<file path="src/rtl/parity_serializer.sv">
// rtl/parity_serializer.sv - UART-style frame serializer: start, LSB-first data, parity, stop (PARITY_SERIALIZER_STOP2_EN adds a second stop bit)
module parity_serializer #(
    parameter int DATA_WIDTH   = 8,
    parameter int CLKS_PER_BIT = 4,
    parameter int ODD_PARITY   = 0
) (
    input  logic                  clk,
    input  logic                  rst,
    input  logic [DATA_WIDTH-1:0] in_data,
    input  logic                  in_valid,
    output logic                  in_ready,
    output logic                  serial_out,
    output logic                  busy,
    output logic                  frame_done
);

    localparam int         IDX_W    = 5;
    localparam logic [15:0] RELOAD  = 16'(CLKS_PER_BIT - 1);
    localparam logic [IDX_W-1:0] LAST_IDX = IDX_W'(DATA_WIDTH - 1);

    typedef enum logic [2:0] {
        S_IDLE,
        S_START,
        S_DATA,
        S_PARITY,
        S_STOP
    } state_t;

    state_t                state_q, state_d;
    logic [15:0]           cnt_q, cnt_d;
    logic [IDX_W-1:0]      idx_q, idx_d;
    logic [DATA_WIDTH-1:0] shift_q, shift_d;
    logic                  par_q, par_d;
`ifdef PARITY_SERIALIZER_STOP2_EN
    logic                  stop_q, stop_d;
`endif
    logic                  bit_end;

    // The current bit period ends when the down-counter reaches zero
    assign bit_end = (cnt_q == 16'd0);

    // State register and datapath; reset clears everything and returns to IDLE
    always_ff @(posedge clk) begin
        if (rst) begin
            state_q <= S_IDLE;
            cnt_q   <= '0;
            idx_q   <= '0;
            shift_q <= '0;
            par_q   <= 1'b0;
`ifdef PARITY_SERIALIZER_STOP2_EN
            stop_q  <= 1'b0;
`endif
        end else begin
            state_q <= state_d;
            cnt_q   <= cnt_d;
            idx_q   <= idx_d;
            shift_q <= shift_d;
            par_q   <= par_d;
`ifdef PARITY_SERIALIZER_STOP2_EN
            stop_q  <= stop_d;
`endif
        end
    end

    // Next-state, bit timing and line outputs; parity accumulates from bits as they are shifted out
    always_comb begin
        state_d    = state_q;
        cnt_d      = cnt_q;
        idx_d      = idx_q;
        shift_d    = shift_q;
        par_d      = par_q;
`ifdef PARITY_SERIALIZER_STOP2_EN
        stop_d     = stop_q;
`endif
        in_ready   = 1'b0;
        busy       = 1'b0;
        serial_out = 1'b1;
        frame_done = 1'b0;

        case (state_q)
            S_IDLE: begin
                in_ready = 1'b1;
                if (in_valid) begin
                    state_d = S_START;
                    shift_d = in_data;
                    par_d   = (ODD_PARITY != 0);
                    cnt_d   = RELOAD;
                    idx_d   = '0;
                end
            end
            S_START: begin
                busy       = 1'b1;
                serial_out = 1'b0;
                cnt_d      = bit_end ? RELOAD : cnt_q - 16'd1;
                if (bit_end) begin
                    state_d = S_DATA;
                end
            end
            S_DATA: begin
                busy       = 1'b1;
                serial_out = shift_q[0];
                cnt_d      = bit_end ? RELOAD : cnt_q - 16'd1;
                if (bit_end) begin
                    par_d   = par_q ^ shift_q[0];
                    shift_d = shift_q >> 1;
                    if (idx_q == LAST_IDX) begin
                        idx_d   = '0;
                        state_d = S_PARITY;
                    end else begin
                        idx_d = idx_q + 1'b1;
                    end
                end
            end
            S_PARITY: begin
                busy       = 1'b1;
                serial_out = par_q;
                cnt_d      = bit_end ? RELOAD : cnt_q - 16'd1;
                if (bit_end) begin
                    state_d = S_STOP;
`ifdef PARITY_SERIALIZER_STOP2_EN
                    stop_d  = 1'b0;
`endif
                end
            end
            S_STOP: begin
                busy       = 1'b1;
                serial_out = 1'b1;
                cnt_d      = bit_end ? RELOAD : cnt_q - 16'd1;
`ifdef PARITY_SERIALIZER_STOP2_EN
                if (bit_end) begin
                    if (!stop_q) begin
                        stop_d = 1'b1;
                    end else begin
                        stop_d     = 1'b0;
                        frame_done = 1'b1;
                        state_d    = S_IDLE;
                    end
                end
`else
                if (bit_end) begin
                    frame_done = 1'b1;
                    state_d    = S_IDLE;
                end
`endif
            end
            default: begin
                state_d = S_IDLE;
            end
        endcase

        if (rst) begin
            in_ready   = 1'b0;
            busy       = 1'b0;
            serial_out = 1'b1;
            frame_done = 1'b0;
        end
    end

endmodule

</file>
<file path="config.mk">
export PLATFORM = asap7
export DESIGN_NAME = parity_serializer
export DESIGN_NICKNAME = d
export VERILOG_FILES = /design/src/rtl/parity_serializer.sv
export SDC_FILE = /design/constraint.sdc
export NUM_CORES = 1
export LEC_CHECK = 0
export BUFFER_PORTS_ARGS = -buffer_cell BUFx2_ASAP7_75t_R
export CORE_UTILIZATION = 35
export CORNER = TC
export CTS_CLUSTER_SIZE = 16
export DETAILED_ROUTE_END_ITERATION = 16
export HOLD_SLACK_MARGIN = 3.0
export PLACE_DENSITY_LB_ADDON = 0.2
export SLEW_MARGIN = 40
export SYNTH_ARGS = -nofsm -noshare
export SYNTH_HDL_FRONTEND = slang
export SYNTH_SLANG_ARGS = --single-unit
</file>
<file path="constraint.sdc">
# times in ps, capacitances in fF
create_clock -name clk -period 454 [get_ports clk]
set_clock_uncertainty 20 [all_clocks]
set_input_delay 90.8 -clock clk [delete_from_list [all_inputs] [get_ports clk]]
set_output_delay 90.8 -clock clk [all_outputs]
set_load 10 [all_outputs]
</file>
# Yosys cells after proc, flatten, opt, wreduce, memory -nomap -nowiden
# Cells that the tools add are included.
# Widths: inputs -> output; s select.
# classes
addsub	2
n_eq_ne	11
n_mux	29
bitwise_logic	1
reduce_logical	8
# op_table
operator	n
$mux 16	2
$pmux 16 s2	1
$mux 3	6
$logic_not 16->1	1
$mux 8	2
$pmux 8 s2	1
$sub 16x1->16 const B	1
$mux 5	3
$pmux 3 s5	1
$ne 2x2->1 const B	6
$mux 1	10
$pmux 5 s2	1
$eq 3x2->1 const B	2
$reduce_and 6->1	1
$add 5x1->5 const B	1
$eq 5x3->1 const B	1
$reduce_bool 2->1	2
$reduce_or 4->1	1
$eq 3x1->1 const B	1
$eq 3x3->1 const B	1
$logic_not 3->1	1
$pmux 1 s3	1
$reduce_and 3->1	1
$pmux 1 s2	1
2 further kinds	2
# totals
register_bits	33
input_bits	11
output_inout_bits	4
elab_cells	56

# Longest topological paths before layout
# Gate-level depths: netlist of the first run.
# depth
depth_word	4
mapped_depth	7
ltp_nobuf	5

# Least setup slack after synthesis of the first run
# No wires, ideal clock.
# synth_path
path_kind	flip-flop to output port
from	register cnt_q[11]
to	output port frame_done
arrival_time_ps	275.8
required_ps	343.2
setup_slack_ps	67.4
stages_incl_launch_ff	5
n_path_buf	1
cell_sequence	DFFHQNx1 > AND4x1 > AND5x2 > BUFx2 > AND5x1
# synth_via
elab_chain_len	4
# synth_rtl
item	line	text
from (decl)	30	logic [15:0] cnt_q, cnt_d;
from (signal assigned)	55	cnt_q <= cnt_d;
$logic_not 16->1	40	assign bit_end = (cnt_q == 16'd0);
$mux 1	140	if (bit_end) begin
$mux 1	80	case (state_q)
$mux 1	151	if (rst) begin
to (decl)	14	output logic frame_done
# Every way passes these cells.

# Worst setup path after layout of the first run
# Ends and elaborated chain as after synthesis.

==> results.md, run 1 <==
- Status: finished, final reports clean
- Routed wl M4: approximately 21 um
- Placed cells: 258
- H-tree Lvls: 2
- Core area: 71.0 um^2
- M3 wire len: around 200 um
- Worst Hold Class: in2reg
- Max cap viols: 0
- Post-DP HPWL: ~300 um
- Relative slew slack: 58.1%
- Routed WL: 441 um
- Antenna Cells: 0
- Netlist Area Pre-Place: 25.4 um^2
- Die Span Y: between 10 and 15 um
- # nets final: 214
- Final Setup Violations: 0
- CP Max Fanout: 6
- Reg2reg end: cnt_q[14]
- Synth Flop Type: DFFHQNx1
- Placed inst area: 27.6 um^2
- Sequential share of the synthesized area: 37.9%
- Crit Path Category: reg2out
- R2R depth: 5
- Worst-Skew Late Latency: 53 ps
- Sequential cell area: roughly 9.6 um^2
- Worst path required time: 343 ps
- Largest area contributor in the synthesized netlist: DFFHQNx1
- Die X: 10.5 um
- Seq cells post-synth: 33
- Clock sinks: 33
- Yosys cell types: 26
- Top post-synthesis cells by area: DFFHQNx1 (38%), XNOR2x2 (5.7%), AOI211x1 (5.5%), AND3x1 (4.5%), AOI21x1 (4.1%)
- Mapped Cells: 191
- PostCTS Resize Cnt: 0
- Worst VDD drop: 0.00389 V
- Post-route ant nets: 0
- Post-CTS setup buffers: 0
- CTS Buf Count: 5
- Pwr dens: 17900 nW/um^2
- R2R setup slack: 112 ps
- Hold buffer count at CTS: 0
- Clock Tree Buf Depth: 2
- Syn_nets: 202
- FMAX: ~2400 MHz
- # rows: 31
- Leak: between 20 and 25 nW
- CTS tree: done
- DRC Markers: 0
- Max Slew Vio Count: 0
- Routed via count: between 1.5k and 2k
- Share of the synthesized area in the top cell type: 37.9%
- Layout cell share with drive strength beyond 1: ~30%
- WHS Path Cells: 2
- Period minus WS final: 411 ps
- P&R area growth vs syn: 12.6%
- Filler cells: 369
- Vias in the first global route: 1646
- Largest net degree at the start of global routing: 18
- Die area: 111 um^2
- Initial Util: 35.8%
- Syn Area/Cell: between 0.1 and 0.15 um^2
- Routed WL per cell: 1.66 um
- Worst Min Path Start: in_data[7]
- Ports: 15
- Setup crit end kind: output port
- Reg clk slew, reported paths: between 30 and 40 ps
- Placer Congestion: 0.522
- Area of the multi-input gates: 14.0 um^2
- Initial drt markers: 60
- Drt via density: approximately 6.4
- RSZ-0062 raised after global routing: false
- DR pass1 iterations: 3
- Finished Cell Area: ~29 um^2
- Final hold vios: 0
- Ys async rst share: 0%
- Fin cells: around 270
- CTS root buf: BUFx2
- Worst R2R Start: cnt_q[11]
- Congestion Overflow GR: 0
- First-pass GRT wire length: 725 um
- Total GRT Usage: 5.07%
- Hold endpoint: shift_q[7]
- Final setup TNS: 0 ps
- Worst Path Arrival: 300 ps
- M2 Routed Length: 207 um
- PortBufs: 14
- YS warnings: 1
- Worst setup SP type: flop
- Final worst-path cycle share: 90.5%
- Worst-Margin Slew: ~130 ps
-- report_power, final --
group | switching, W | internal, W
Clock | 0.0000322 | 0.0000379
Sequential | 0.0000346 | 0.000138
Combinational | 0.000137 | 0.000132
-- layer usage --
layer  part of all wire [%]  track usage, %  vias up
M3                       46            9.38       54
M5                      2.3            1.72        0
M6                        0               0        0
M4                      4.8            1.62       10
M2                       47            12.1      941
M7                        0               0        -
M1                        -               -      708
-- registers in the layout, indices dropped and copies added (netlist names) --
name / flops
par_q: 1
idx_q: 5
shift_q: 8
cnt_q: 16
state_q: 3
-- synthesized netlist by cell type (all sizes together), types with 2 or more instances --
library cell  number
AND4              11
BUF               12
AO21               9
AND3              13
OAI21              4
AOI211             8
AOI21              9
XNOR2              9
DFFHQN            33
AND2              11
AO32               8
AND5               5
NAND2              7
NAND3              2
OA21               8
OR4                5
OA211              2
INV               21
OR3                6
NOR2               6
-- per-stage QoR --
step | total power [W] | util, % | hold WS [ps] | setup WS (ps)
2_1_floorplan | 0.000420 | - | 35.6 | 67.4
3_3_place_gp | 0.000446 | 38.9 | 37.8 | 109
3_5_place_dp | 0.000445 | 38.9 | 37.2 | 108
4_1_cts | 0.000513 | 40.3 | 33.4 | 42.0
5_1_grt | 0.000530 | 40.3 | 30.1 | 32.2
6_report | 0.000511 | 40.3 | 33.9 | 43.2
-- kinds of logic after synthesis --
| logic type | Yosys count | synth area share, % |
|---|---|---|
| AOI/OAI and AO/OA | 49 | 23.0 |
| DFF | 33 | 37.9 |
| and+or+nand+nor | 67 | 26.3 |
| xor gates and xnor gates | 9 | 5.69 |
| buffers and inverters | 33 | 7.12 |
-- critical path, stage by stage (launching register included) --
cell	delay, ps
DFFHQNx1	77
AND4x1	43
AND5x2	44
AND5x1	42
BUFx2	39
-- how the worst max path moves through the flow --
| stage | from | endpoint | slack [ps] |
|---|---|---|---|
| detailed placement | cnt_q[0] | frame_done | 108 |
| floorplan | cnt_q[11] | frame_done | 67 |
| global placement | cnt_q[11] | frame_done | 109 |
| global route | cnt_q[11] | frame_done | 32 |
| CTS | cnt_q[11] | frame_done | 42 |
| finish | cnt_q[11] | frame_done | 43 |
-- placed cells by master (no fill, tap or decap) --
cell	count
INVx1	21
AOI21x1	9
AND5x2	1
XNOR2x2	9
OA21x2	8
AND4x2	4
OAI21x1	4
AOI211x1	8
AND3x1	13
NAND3x1	2
OR4x1	5
AO21x1	9
AND5x1	4
AND2x2	10
AO221x1	1
NAND2x1	7
OA211x2	2
AO32x1	8
BUFx2	19
AND2x4	1
NOR2x1	6
AND4x1	7
DFFHQNx1	33
OR3x1	6
INVx3	1
BUFx4f	1
BUFx3	3
BUFx24	1
OR2x2	1
-- area by class of cell --
class	count	area share, %
clock inverters	1	0.255
multi-input cells	125	48.8
clock buffers	7	3.21
inverters	21	3.21
well taps	62	6.33
repair buffers	17	4.49
flip-flops and latches	33	33.7
No activity file was read; power rests on OpenSTA's default activity.
==> run 2, diff against run 1 <==
Settings changed: RECOVER_POWER set to 100, TNS_END_PERCENT set to 10.
==> run 2 against run 1 <==
Count of clock-buffer cells in the layout did not move. Fmax barely moved. First-iteration DRC count rose by 18%. Wire length rose by 0.91%. Total power barely moved. Clock power barely moved. Sequential cell count did not move. Largest cell class unchanged. Highest routed layer unchanged.
==> results.md, run 2 (synthesis results as in run 1) <==
- Status: finished, final reports clean
- Routed WL: 445 um
- WHS Path Cells: 2
- Sequential power share: 33.9%
- H-tree Lvls: 2
- RSZ-0062 raised after global routing: false
- CTS root buf: BUFx2
- # nets final: 214
- Initial drt markers: 71
- Filler cells: between 300 and 400
- Max cap viols: 0
- Total GRT Usage: 5.07%
- Final worst-path cycle share: between 90% and 100%
- Antenna Cells: 0
- Hold endpoint: shift_q[7]
- Most common cell after layout, fill and taps aside: DFFHQNx1
- Clock sinks: 33
- CP Max Fanout: 6
- Core area: 71.0 um^2
- Largest register by flop count: cnt_q
- Post-DP HPWL: 300 um
- Setup crit end kind: output port
- Clock power share: between 10% and 20%
- Drt via density: 6.47
- M2 Routed Length: approximately 210 um
- Worst-Margin Slew: 138 ps
- Routed via count: 1721
- Ports: 15
- R2R setup slack: 94 ps
- # rows: 31
- Initial Util: roughly 36%
- CTS tree: done
- DR pass1 iterations: 2
- Vias in the first global route: 1646
- CTS Buf Count: 5
- Congestion Overflow GR: 0
- Worst-Skew Late Latency: between 50 and 60 ps
- PortBufs: 14
- Reg2reg end: cnt_q[14]
- Worst R2R Start: cnt_q[11]
- Final Setup Violations: 0
- Worst Hold Class: in2reg
- DRC Markers: 0
- Net Sw Power: 0.000204 W
- Worst Min Path Start: in_data[7]
- Placer Congestion: 0.522
- Largest register FFs: 16
- Pwr dens: 17900 nW/um^2
- FMAX: 2430 MHz
- R2R depth: 5
- Post-CTS setup buffers: 0
- Final setup TNS: 0 ps
- Layout cell share with drive strength beyond 1: 29.9%
- Largest net degree at the start of global routing: 18
- Reg clk slew, reported paths: 37 ps
- Worst path required time: 343 ps
- Max Slew Vio Count: 0
- Most frequent cells in the layout: DFFHQNx1 (33), INVx1 (21), BUFx2 (20), AND3x1 (13), AND2x2 (10)
- Switching Share: 40.0%
- Period minus WS final: between 400 and 500 ps
- Worst VDD drop: 0.00383 V
- Post-route ant nets: 0
- P&R area growth vs syn: 12.5%
- Leak: 22.9 nW
- Crit Path Category: reg2out
- PostCTS Resize Cnt: 0
- Routed wl M4: 20 um
- First-pass GRT wire length: just over 700 um
- Relative slew slack: roughly 57%
- Hold buffer count at CTS: 0
- Die Span Y: 10.5 um
- Routed WL per cell: roughly 1.7 um
- Worst setup SP type: flop
- Die X: 10.5 um
- Die area: 111 um^2
- Pint: 0.000307 W
- Post-layout power: 0.000511 W
- Top Registers: cnt_q (16), shift_q (8), idx_q (5)
- Final hold vios: 0
- Clock Tree Buf Depth: 2
- Comb pwr share: 52.3%
- M3 wire len: between 200 and 250 um
- Worst Path Arrival: roughly 300 ps
run 2: cell types whose count changed in the layout (fill, tap and decap cells not counted):
cell,previous run,this run
BUFx3,3,2
BUFx2,19,20
run 2: power groups by stage:
stage | clock (W) | sequential, W | combinational [W]
finish | 0.0000704 | 0.000173 | 0.000267
floorplan | 0 | 0.000167 | 0.000253
global placement | 0 | 0.000177 | 0.000269
CTS | 0.0000712 | 0.000173 | 0.000269
detailed placement | 0 | 0.000177 | 0.000268
global route | 0.0000739 | 0.000175 | 0.000279
run 2: metrics by stage:
| step | hold WS (ps) | cell area (um^2) | cells | setup slack, ps | utilization (%) |
|---|---|---|---|---|---|
| 5_1_grt | 30.1 | 28.6 | 266 | 32.5 | 40.3 |
| 6_report | 33.9 | 28.6 | 266 | 42.9 | 40.3 |
| 4_1_cts | 33.4 | 28.6 | 266 | 42.0 | 40.3 |
| 3_5_place_dp | 37.2 | 27.6 | 258 | 108 | 38.9 |
| 3_3_place_gp | 37.8 | 27.6 | 258 | 109 | 38.9 |
| 2_1_floorplan | 35.6 | 25.4 | 191 | 67.4 | - |
run 2: layout make-up:
class	instances	area (um^2)	area share [%]
sequential	33	9.62	33.7
timing repair buffer	17	1.27	4.44
multi-input combinational	125	14.0	48.9
tap	62	1.81	6.33
clock inverter	1	0.0729	0.255
clock buffer	7	0.919	3.22
inverter	21	0.919	3.22
run 2: critical path, stage by stage, from the launching register on:
cell      delay (ps)
DFFHQNx1          77
AND4x1            43
AND5x2            44
AND5x1            42
BUFx2             39
run 2: how the worst max path moves through the flow:
| stage | start | slack (ps) | to |
|---|---|---|---|
| 2_1_floorplan | cnt_q[11] | 67 | frame_done |
| 5_1_grt | cnt_q[11] | 32 | frame_done |
| 6_report | cnt_q[11] | 43 | frame_done |
| 4_1_cts | cnt_q[11] | 42 | frame_done |
| 3_5_place_dp | cnt_q[0] | 108 | frame_done |
| 3_3_place_gp | cnt_q[11] | 109 | frame_done |
run 2: metal layers:
layer,vias to the layer above,global-route usage (%),share of wire (%)
M7,-,0,0
M6,0,0,0
M2,958,12.1,47
M4,10,1.62,4.5
M1,708,-,-
M3,45,9.38,46
M5,0,1.72,2.2
==> run 3, diff against run 2 <==
Settings changed: CORE_UTILIZATION 35 to 55.
==> run 3 against run 2 <==
Non-clock buffer count is 1 lower. Clock power down 19%. Sequential cell count did not move. Core utilization rose by 23 points. Total power shrank 2.8%. Wire length decreased by 8.8%. Final area is 2.4% lower. Hold slack better by 3.0 ps. Via count grew 1.6%. Critical endpoint unchanged. Largest power group unchanged. Highest routed layer unchanged.
==> results.md, run 3 (synthesis results as in run 1) <==
- # rows: 24
- Largest register FFs: 16
- Die area: 77.3 um^2
- Worst VDD drop: 0.00361 V
- Drt via density: 6.97
- Max Slew Vio Count: 0
- First-pass GRT wire length: between 600 and 700 um
- Ordered cell list for the critical path: AND4x1, AND5x2, AND5x1, BUFx2
- Worst Hold Class: reg2reg
- CTS tree: done
- DR pass1 iterations: 4
- H-tree Lvls: 2
- Crit-path max cell delay: 76 ps
- Crit Path Category: reg2out
- Routed WL: 406 um
- Worst-Skew Late Latency: ~51 ps
- Worst path bufs/invs: 1
- Top Registers: cnt_q (16), shift_q (8), idx_q (5)
- Hold buffer count at CTS: 0
- # nets final: 213
- Clock sinks: 33
- FMAX: 2460 MHz
- Cell family with most CP delay: simple AND/OR/NAND/NOR gates
- Placer Congestion: 0.503
- PortBufs: 14
- CTS root buf: BUFx2
- Worst setup SP type: flop
- Initial Util: about three fifths
- Final hold vios: 0
- Worst Path Arrival: 295 ps
- Most frequent cells in the layout: DFFHQNx1 (33), INVx1 (21), BUFx2 (20), AND3x1 (13), AND2x2 (10)
- CP max-delay cell: DFFHQNx1
- Ports: 15
- Worst path required time: about 340 ps
- Placed inst area: 27.1 um^2
- Die X: between 8 and 9 um
- Max cap viols: 0
- Setup crit end kind: output port
- Post-layout power: 0.000496 W
- Period minus WS final: between 400 and 500 ps
- CP Max Fanout: 6
- Layout cell share with drive strength beyond 1: 29.6%
- Die Span Y: 8.79 um
- Vias in the first global route: 1637
- Pwr dens: approximately 18000 nW/um^2
- Largest register by flop count: cnt_q
- Leak: 22.4 nW
- PostCTS Resize Cnt: 0
- Post-CTS setup buffers: 0
- Final worst-path cycle share: 89.4%
- Congestion Overflow GR: 0
- Antenna Cells: 0
- Final setup TNS: 0 ps
- CTS Buf Count: 5
- P&R area growth vs syn: 9.82%
- Relative slew slack: between 50% and 60%
- DRC Markers: 0
- RSZ-0062 raised after global routing: false
- Routed WL per cell: approximately 1.6 um
- Initial drt markers: 46
- Worst-Margin Slew: between 100 and 150 ps
- Total GRT Usage: 6.87%
- Finished Cell Area: 27.9 um^2
- Post-route ant nets: 0
- Most common cell after layout, fill and taps aside: DFFHQNx1
- Clock Tree Buf Depth: 2
- Status: finished, final reports clean
- Routed via count: approximately 1.7k
- Reg clk slew, reported paths: 33 ps
- Core area: 43.7 um^2
- Post-DP HPWL: 297 um
- Largest net degree at the start of global routing: 18
- Final Setup Violations: 0
- Filler cells: 213
run 3: changes by cell type in the layout (fill, tap and decap cells not counted), sizes merged:
cell / change
INV: -1
run 3: worst register-to-register path, stage by stage, from the launching register on:
cell,delay [ps]
DFFHQNx1,76
AND4x1,44
AND5x2,44
BUFx2,43
AOI211x1,78
AND2x2,50
run 3: per-stage QoR:
step	utilization, %	hold WS (ps)	instances	setup slack, ps
floorplan	-	35.6	191	67.4
global placement	61.9	37.6	243	110
detailed placement	61.9	37.6	243	108
CTS	63.8	37.6	251	46.8
global route	63.7	35.7	251	39.1
finish	63.7	36.9	251	48.1
run 3: cell type report:
| class | count | area (um^2) | share of cell area, % |
|---|---|---|---|
| inverters | 21 | 0.919 | 3.29 |
| well taps | 48 | 1.40 | 5.02 |
| repair buffers | 16 | 1.18 | 4.24 |
| flip-flops and latches | 33 | 9.62 | 34.5 |
| multi-input cells | 125 | 14.0 | 50.1 |
| clock buffers | 8 | 0.802 | 2.88 |
run 3: report_power, final:
part            total, W  leakage, nW  switching [W]  internal (W)
Combinational   0.000267         14.1       0.000137      0.000130
Clock          0.0000571        0.921      0.0000288     0.0000284
Sequential      0.000173         7.35      0.0000342      0.000138
Total           0.000496         22.4       0.000200      0.000296
run 3: final timing paths:
check	from	end	slack, ps	cells past startpoint
worst max-delay path	cnt_q[11]	frame_done	48	4
worst min-delay path	shift_q[5]	shift_q[5]	37	1
worst max register to register	cnt_q[11]	cnt_q[2]	97	5
worst min register to register	shift_q[5]	shift_q[5]	37	1
run 3: layer usage:
layer | vias to the layer above | wire, um | part of all wire, % | global-route usage [%]
M6 | 0 | 0 | 0 | 0
M1 | 706 | - | - | -
M4 | 9 | 30 | 7.4 | 2.25
M2 | 949 | 171 | 42 | 16.4
M7 | - | 0 | 0 | 0
M3 | 85 | 195 | 48 | 12.7
M5 | 0 | 9 | 2.2 | 2.19
